File: config.mk
export PLATFORM = asap7
export DESIGN_NAME = seq_shifter
export DESIGN_NICKNAME = d
export VERILOG_FILES = /design/src/rtl/alu_pkg.sv /design/src/rtl/seq_shifter_shift_step.sv /design/src/rtl/seq_shifter.sv
export SDC_FILE = /design/constraint.sdc
export NUM_CORES = 1
export LEC_CHECK = 0
export BUFFER_PORTS_ARGS = -buffer_cell BUFx2_ASAP7_75t_R
export CAP_MARGIN = 20
export CORE_MARGIN = 2
export CORE_UTILIZATION = 63
export CORNER = TC
export CTS_BUF_LIST = BUFx4_ASAP7_75t_R BUFx8_ASAP7_75t_R
export CTS_CLUSTER_DIAMETER = 10
export DETAILED_ROUTE_END_ITERATION = 8
export MAX_ROUTING_LAYER = M5
export PLACE_DENSITY = 0.95
export SYNTH_ARGS = -nofsm -noshare
export SYNTH_HDL_FRONTEND = slang
export SYNTH_SLANG_ARGS = --single-unit
File: constraint.sdc
# times in ps, capacitances in fF
create_clock -name clk -period 967 [get_ports clk]
set_clock_uncertainty 20 [all_clocks]
set_input_delay 48.35 -clock clk [delete_from_list [all_inputs] [get_ports clk]]
set_output_delay 48.35 -clock clk [all_outputs]
set_load 3 [all_outputs]
File: src/rtl/alu_pkg.sv
// Shared ALU definitions: shift mode encodings, status flag bit positions
// and the shifter FSM states.
package alu_pkg;

  localparam logic [1:0] SH_LSL = 2'b00;
  localparam logic [1:0] SH_LSR = 2'b01;
  localparam logic [1:0] SH_ASR = 2'b10;
  localparam logic [1:0] SH_ROR = 2'b11;

  localparam int FLAG_N = 3;
  localparam int FLAG_Z = 2;
  localparam int FLAG_C = 1;
  localparam int FLAG_V = 0;

  typedef enum logic [1:0] {
    ST_IDLE = 2'd0,
    ST_RUN  = 2'd1,
    ST_DONE = 2'd2
  } state_e;

  function automatic logic [3:0] pack_flags(input logic n, input logic z,
                                            input logic c, input logic v);
    logic [3:0] f;
    f         = '0;
    f[FLAG_N] = n;
    f[FLAG_Z] = z;
    f[FLAG_C] = c;
    f[FLAG_V] = v;
    return f;
  endfunction

endpackage

File: src/rtl/seq_shifter_shift_step.sv
// One iteration of the shifter: moves value by k (0..STEP) positions in the
// selected mode and reports the last bit shifted out (0 when k is 0).
module shift_step
  import alu_pkg::*;
#(
  parameter int WIDTH = 32,
  parameter int STEP  = 1,
  parameter int KW    = $clog2(STEP + 1)
) (
  input  logic [WIDTH-1:0] value,
  input  logic [KW-1:0]    k,
  input  logic [1:0]       mode,
  output logic [WIDTH-1:0] shifted,
  output logic             carry
);

  logic        [WIDTH:0]   lsl_ext;
  logic        [WIDTH:0]   lsr_ext;
  logic signed [WIDTH:0]   asr_ext;
  logic        [WIDTH-1:0] rot;

  // An extra guard bit on each side captures the shifted-out bit for free.
  always_comb begin
    lsl_ext = {1'b0, value} << k;
    lsr_ext = {value, 1'b0} >> k;
    asr_ext = $signed({value, 1'b0}) >>> k;
    rot     = WIDTH'({value, value} >> k);
  end

  // NOTE: every output gets a default before the case so no latch is inferred.
  always_comb begin
    shifted = '0;
    carry   = 1'b0;
    case (mode)
      SH_LSL: begin
        shifted = lsl_ext[WIDTH-1:0];
        carry   = lsl_ext[WIDTH];
      end
      SH_LSR: begin
        shifted = lsr_ext[WIDTH:1];
        carry   = lsr_ext[0];
      end
      SH_ASR: begin
        shifted = asr_ext[WIDTH:1];
        carry   = asr_ext[0];
      end
      default: begin
        shifted = rot;
        carry   = lsr_ext[0];
      end
    endcase
  end

endmodule

File: src/rtl/seq_shifter.sv
// Multi-cycle LSL/LSR/ASR/ROR unit with start/ready/done handshake and
// optional NZCV update; shifts at most STEP positions per clock.
module seq_shifter
  import alu_pkg::*;
#(
  parameter int WIDTH   = 32,
  parameter int SHAMT_W = 5,
  parameter int STEP    = 1
) (
  input  logic               clk,
  input  logic               rst,
  input  logic               start,
  output logic               ready,
  input  logic [WIDTH-1:0]   op_a,
  input  logic [SHAMT_W-1:0] shamt,
  input  logic [1:0]         mode,
  input  logic               set_flags,
  input  logic [3:0]         flags_in,
  output logic [WIDTH-1:0]   result,
  output logic [3:0]         flags_out,
  output logic               done
);

  localparam int KW = $clog2(STEP + 1);

  state_e               state_q, state_d;
  logic [WIDTH-1:0]     work_q, work_d;
  logic [SHAMT_W-1:0]   rem_q, rem_d;
  logic [1:0]           mode_q, mode_d;
  logic                 sf_q, sf_d;
  logic [3:0]           fin_q, fin_d;
  logic                 carry_q, carry_d;
  logic [WIDTH-1:0]     result_q, result_d;
  logic [3:0]           flags_q, flags_d;

  logic [KW-1:0]        k;
  logic                 rem_last;
  logic [WIDTH-1:0]     step_val;
  logic                 step_carry;

  always_comb begin
    if (32'(rem_q) >= STEP) k = KW'(STEP);
    else                    k = KW'(rem_q);
    rem_last = (32'(rem_q) <= STEP);
  end

  shift_step #(
    .WIDTH (WIDTH),
    .STEP  (STEP),
    .KW    (KW)
  ) u_step (
    .value   (work_q),
    .k       (k),
    .mode    (mode_q),
    .shifted (step_val),
    .carry   (step_carry)
  );

  // NOTE: sequential state uses non-blocking assignments so every flop
  // samples the pre-edge values regardless of statement order.
  always_ff @(posedge clk) begin
    if (rst) state_q <= ST_IDLE;
    else     state_q <= state_d;
  end

  always_comb begin
    state_d = state_q;
    case (state_q)
      ST_IDLE: if (start) state_d = (shamt == '0) ? ST_DONE : ST_RUN;
      ST_RUN:  if (rem_last) state_d = ST_DONE;
      ST_DONE: state_d = ST_IDLE;
      default: state_d = ST_IDLE;
    endcase
  end

  always_comb begin
    ready = (state_q == ST_IDLE);
    done  = (state_q == ST_DONE);
  end

  always_comb begin
    work_d   = work_q;
    rem_d    = rem_q;
    mode_d   = mode_q;
    sf_d     = sf_q;
    fin_d    = fin_q;
    carry_d  = carry_q;
    result_d = result_q;
    flags_d  = flags_q;

    if (state_q == ST_IDLE && start) begin
      work_d  = op_a;
      rem_d   = shamt;
      mode_d  = mode;
      sf_d    = set_flags;
      fin_d   = flags_in;
      carry_d = flags_in[FLAG_C];
    end else if (state_q == ST_RUN) begin
      work_d  = step_val;
      rem_d   = rem_q - SHAMT_W'(k);
      carry_d = step_carry;
    end

    // Outputs load on the edge entering DONE so they are valid with done.
    if (state_d == ST_DONE) begin
      result_d = work_d;
      flags_d  = sf_d ? pack_flags(work_d[WIDTH-1], work_d == '0, carry_d,
                                   fin_d[FLAG_V])
                      : fin_d;
    end
  end

  // NOTE: the whole datapath is reset, not just the visible outputs, so a
  // reset mid-operation leaves no stale operand behind.
  always_ff @(posedge clk) begin
    if (rst) begin
      work_q   <= '0;
      rem_q    <= '0;
      mode_q   <= SH_LSL;
      sf_q     <= 1'b0;
      fin_q    <= '0;
      carry_q  <= 1'b0;
      result_q <= '0;
      flags_q  <= '0;
    end else begin
      work_q   <= work_d;
      rem_q    <= rem_d;
      mode_q   <= mode_d;
      sf_q     <= sf_d;
      fin_q    <= fin_d;
      carry_q  <= carry_d;
      result_q <= result_d;
      flags_q  <= flags_d;
    end
  end

  assign result    = result_q;
  assign flags_out = flags_q;

endmodule

==> results of run 1 <==
layer usage:
layer	part of all wire, %	GRT usage, %
M7	0	-
M4	13	3.15
M6	0	-
M5	5.1	3.72
M3	47	17.9
M2	34	19.3
per-stage QoR:
| stage | instances | instance area, um2 | power [mW] | util [%] | setup slack (ps) |
|---|---|---|---|---|---|
| after CTS | 644 | 69.8 | 0.305 | 73.0 | 466 |
| after detailed placement | 623 | 67.8 | 0.249 | 71.0 | 474 |
| final | 645 | 69.8 | 0.306 | 73.1 | 456 |
| after global placement | 623 | 67.8 | 0.248 | 71.0 | 484 |
| after global routing | 645 | 69.8 | 0.315 | 73.1 | 442 |
| after floorplan | 500 | 62.2 | 0.230 | - | 563 |
worst register-to-register path, stage by stage (launching register included):
cell and delay [ps]:
DFFHQNx1 82, AND3x1 32, BUFx3 56, AOI22x1 112, NAND2x1 111, OR3x1 57, OA211x2 36
cell families after synthesis:
logic type             after synthesis
flip-flops                          83
AND/OR/NAND/NOR                    154
AO/OA/AOI/OAI                      159
buffers and inverters              104
placed cells by master (no fill, tap or decap), types with 9 or more instances in the layout:
| master | count |
|---|---|
| BUFx2 | 90 |
| INVx1 | 69 |
| AO21x1 | 41 |
| OR2x2 | 12 |
| OR3x1 | 9 |
| DFFHQNx1 | 83 |
| AND3x1 | 13 |
| NOR2x1 | 34 |
| NAND2x1 | 39 |
| BUFx4 | 12 |
| AND2x2 | 28 |
| AOI21x1 | 13 |
| AO221x1 | 13 |
| OA21x2 | 23 |
| OA211x2 | 50 |
report_power, final:
group	switching (mW)	internal, mW	total, mW
logic	0.0631	0.0494	0.113
clock network	0.0353	0.0240	0.0594
registers	0.00946	0.124	0.134
total	0.108	0.198	0.306
worst paths after layout:
| kind | from | end | slack [ps] | depth (start not counted) |
|---|---|---|---|---|
| worst min-delay path | op_a[15] | work_q[15] | 5 | 4 |
| worst max register to register | state_q[0] | result[3] | 456 | 6 |
| worst max-delay path | state_q[0] | result[3] | 456 | 6 |
| worst min register to register | flags_out[0] | flags_out[0] | 40 | 1 |
sequential cells by signal, summed over array words and instances (netlist names), 2 cells and up:
name	count
state_q	2
work_q	32
result	32
mode_q	2
rem_q	5
flags_out	4
fin_q	4
final cells by class:
class                      count  area share [%]
clock inverter                 4           0.459
sequential                    83            34.7
tap                           72            3.01
inverter                      69            4.32
multi-input combinational    313            46.1
timing repair buffer          92            9.65
clock buffer                  12            1.75
==> flow_metrics.tcl, run 1 <==
set metrics [dict create \
    synth_area_um2 62.2 \
    fin_crit_sh_pct 52.9 \
    regArea_um2 24.2 \
    slowest_stage "NAND2x1" \
    io_pins 85 \
    dp_hpwl_um 1100 \
    syn_area_per_cell_um2 0.124 \
    cts.clk_slew.worst_paths_ps 26 \
    grt_pass1_vias 4450 \
    clk_latency_ps 64 \
    cts_buffer_depth 2 \
    finalSetupViolations 0 \
    first_iter_violations 190 \
    required_ps 1006 \
    synth_top_area_cell "DFFHQNx1" \
    hold_violations 0 \
    p_leak_nw 58.7 \
    gr-usage-all-layers_pct 11.8 \
    root_buffer "BUFx4" \
    synth_comb_area_leader "compound AO/OA/AOI/OAI gates" \
    final_nets 615 \
    post_drt_via_cell_ratio 7.58 \
    drc 0 \
    drive_gt1_share_pct 40.0 \
    min_path_type "in2reg" \
    run_status "complete, no violations" \
    synth_most_common_cell "DFFHQNx1" \
    ys_ff_latch 83 \
    via_count 4886 \
    synth-main-ff-cell "DFFHQNx1" \
    powerDensity_nw_per_um2 4380 \
    wl_m3_um 703 \
    synth_common_cells "83 x DFFHQNx1, 69 x INVx1, 50 x OA211x2, 41 x AO21x1, 39 x NAND2x1" \
    fillers 479 \
    placementRows 36 \
    cts_tree "built" \
    crit_fanout 41 \
    synth_area_leaders "DFFHQNx1 39%, OA211x2 9.4%, AO21x1 5.8%" \
    core_area_um2 95.5 \
    period_needed_ps 511 \
    cts_resized 0 \
    peakVddDrop_mv 1.38 \
    crit_arrival_ps 550 \
    die-height_um 13.9 \
    postCtsHoldBufs 5 \
    portBuffers 84 \
    synthCells 500 \
    syn_nets 547 \
    postRouteAntennaNets 0 \
    wl_m4_um 196 \
    path_class "reg2reg" \
    setup-tns-final_ps 0 \
    path_buf_inv 1 \
    drtPass1Iterations 4 \
    start_kind "flip-flop" \
    wl_m2_um 507 \
    gp_congestion 0.690 \
    cp_cell_sequence "AND3x1 -> BUFx3 -> AOI22x1 -> NAND2x1 -> OR3x1 -> OA211x2" \
    cpPeakStageDelay_ps 109 \
    htreeDepth 3 \
    wl_um 1480 \
    yosysWarnings 1 \
    cts_sinks 83 \
    drv_slew 0 \
    grt_overflow_total 0 \
    end_kind "flip-flop" \
    fmax_mhz 1960 \
    dieArea_um2 194 \
    synth_xor_area_share_pct 0 \
    cts_setup_buffers 0 \
    drv_cap 0 \
    diodes 0 \
    rsz0062_at_grt "no" \
    wl_per_cell_um 2.30 \
    grt_pass1_wl_um 2250 \
    multi_input_area_um2 32.2 \
    synth_compound_area_share_pct 28.7 \
    numCtsBuffers 9 \
    yosys.area_share.adder_pct 0 \
    worstMarginPinSlew_ps 192 \
    async_reset_ff_share_pct 0 \
    crit_family "simple AND/OR/NAND/NOR gates" \
    initial_core_util_pct 65.1 \
    grt_max_degree 42 \
    relSlewSlack_pct 40.0 \
    ys_seq_area_share_pct 38.9 \
    area_growth_pct 12.3 \
    fin_hold_ws_ps 4.89 \
    yosys.cell_types.count 32 \
    die_w_um 13.9 \
    synth_simple_gate_area_share_pct 23.2 \
    netlist.area_leader.share_pct 38.9 \
]
Note: power is estimated with default switching activity, not from simulation.
==> run 2, diff against run 1 <==
CORE_UTILIZATION = 53   (was 63)
PLACE_DENSITY = 0.92   (was 0.95)
clock period = 450 ps   (was 967 ps; I/O delays follow)
==> run 2 against run 1 <==
Effect of this change:
- register-to-register slack worse by 450 ps
- power increased by 120%
- combinational power up 130%
- utilization shrank 7.1 points
- largest cell class unchanged
- sequential power up 110%
- design area increased by 6.9%
- routed wire length is 7.1% higher
==> flow_metrics.tcl, run 2 (synthesized netlist as in run 1, its figures left out) <==
set metrics [dict create \
    cts_tree "built" \
    via_count 5154 \
    stdcell_area_um2 74.6 \
    drv_slew 0 \
    slowest_stage "DFFHQNx1" \
    die_w_um 14.8 \
    setup-tns-final_ps 0 \
    initial_core_util_pct 54.9 \
    drtPass1Iterations 4 \
    htreeDepth 3 \
    hold_violations 0 \
    drive_gt1_share_pct 45.6 \
    worstMarginPinSlew_ps 181 \
    period_needed_ps 444 \
    core_area_um2 113 \
    relSlewSlack_pct 43.5 \
    postRouteAntennaNets 0 \
    final_cell_mix "136 x BUFx2, 83 x DFFHQNx1, 69 x INVx1, 50 x OA211x2, 41 x AO21x1" \
    postCtsHoldBufs 50 \
    first_iter_violations 158 \
    cp_cell_sequence "AND5x2 -> OR4x1 -> BUFx6f -> NOR2x1 -> OR3x1 -> OR4x1 -> OR4x1 -> OR5x1 -> AOI221x1" \
    cts.clk_slew.worst_paths_ps 26 \
    finalSetupViolations 0 \
    ff2ff_path_depth 9 \
    drc 0 \
    rsz0062_at_grt "no" \
    mostFrequentLayoutCell "BUFx2" \
    fmax_mhz 2250 \
    cp_common_cell "OR4x1" \
    cts_setup_buffers 0 \
    crit_fanout 10 \
    cts_buffer_depth 2 \
    cpPeakStageDelay_ps 70 \
    fin_crit_sh_pct 98.8 \
    grt_max_degree 42 \
    dp_hpwl_um 1180 \
    p_leak_nw 64.1 \
    gp_congestion 0.734 \
    portBuffers 84 \
    total_power_mw 0.669 \
    wl_um 1590 \
    run_status "complete, no violations" \
    grt_overflow_total 0 \
    layout_setup_ws_ps 5.52 \
    path_class "reg2reg" \
    crit_arrival_ps 474 \
    powerDensity_nw_per_um2 8960 \
    grt_pass1_wl_um 2450 \
    cp-endpoint "flags_out[2]" \
    gr-usage-all-layers_pct 11.0 \
    end_kind "flip-flop" \
    io_pins 85 \
    clk_latency_ps 65 \
    regToRegSetupSlack_ps 6 \
    fillers 549 \
    min_path_type "in2reg" \
    numCtsBuffers 9 \
    die-height_um 14.8 \
    cts_sinks 83 \
    start_kind "flip-flop" \
    diodes 0 \
    final_nets 676 \
    crit_start "rem_q[2]" \
    post_drt_via_cell_ratio 7.26 \
    peakVddDrop_mv 3.91 \
    root_buffer "BUFx4" \
    dieArea_um2 220 \
    postPlaceCellArea_um2 69.4 \
    dpl_worst_slack_ps 19.6 \
    drv_cap 0 \
    regToRegStartpoint "rem_q[2]" \
    placementRows 39 \
    grt_pass1_vias 4849 \
    area_growth_pct 20.1 \
    cts_resized 0 \
    required_ps 479 \
    wl_per_cell_um 2.24 \
    regToRegEndpoint "flags_out[2]" \
]
run 2: final cells by class:
| type | count | area (um2) | area share (%) |
|---|---|---|---|
| clock inverters | 3 | 0.190 | 0.254 |
| clock buffers | 11 | 1.20 | 1.60 |
| well taps | 78 | 2.27 | 3.05 |
| repair buffers | 153 | 11.5 | 15.4 |
| flip-flops and latches | 83 | 24.2 | 32.4 |
| inverters | 69 | 3.02 | 4.04 |
| multi-input cells | 313 | 32.2 | 43.2 |
run 2: worst min path at each step:
| stage | startpoint | endpoint | slack (ps) | depth (start not counted) |
|---|---|---|---|---|
| finish | op_a[18] | work_q[18] | 3 | 5 |
| global route | mode[0] | mode_q[0] | 0.5 | 4 |
| CTS | op_a[6] | work_q[6] | 0.6 | 5 |
| detailed placement | shamt[1] | rem_q[1] | 33 | 3 |
| global placement | shamt[1] | rem_q[1] | 31 | 3 |
| floorplan | shamt[1] | rem_q[1] | 11 | 2 |
run 2: per-stage QoR:
stage                     std cells  hold slack [ps]  util (%)
after floorplan                 500             11.5         -
after CTS                       708            0.634      65.8
after detailed placement        644             33.1      61.4
final                           710             3.07      65.9
after global routing            710            0.500      65.9
after global placement          644             31.3      61.4
run 2: metal layers:
| layer | wire length, um | vias up | GRT usage, % |
|---|---|---|---|
| M5 | 79 | 0 | 3.28 |
| M7 | 0 | - | - |
| M6 | 0 | 0 | - |
| M4 | 216 | 70 | 3.16 |
| M1 | - | 1972 | - |
| M2 | 545 | 2669 | 18.1 |
| M3 | 748 | 443 | 16.8 |
run 2: worst max-delay path: cells and delay by family (launching register included):
family,cells,cell delay (ps)
and+or+nand+nor,7,283
DFF,1,70
buffers and inverters,1,34
AOI/OAI and AO/OA,1,17
run 2: where the power goes:
part	switching, mW	leakage (nW)	internal [mW]
Combinational	0.143	43.8	0.119
Clock	0.0718	1.61	0.0494
Sequential	0.0184	18.7	0.267
Total	0.233	64.1	0.436
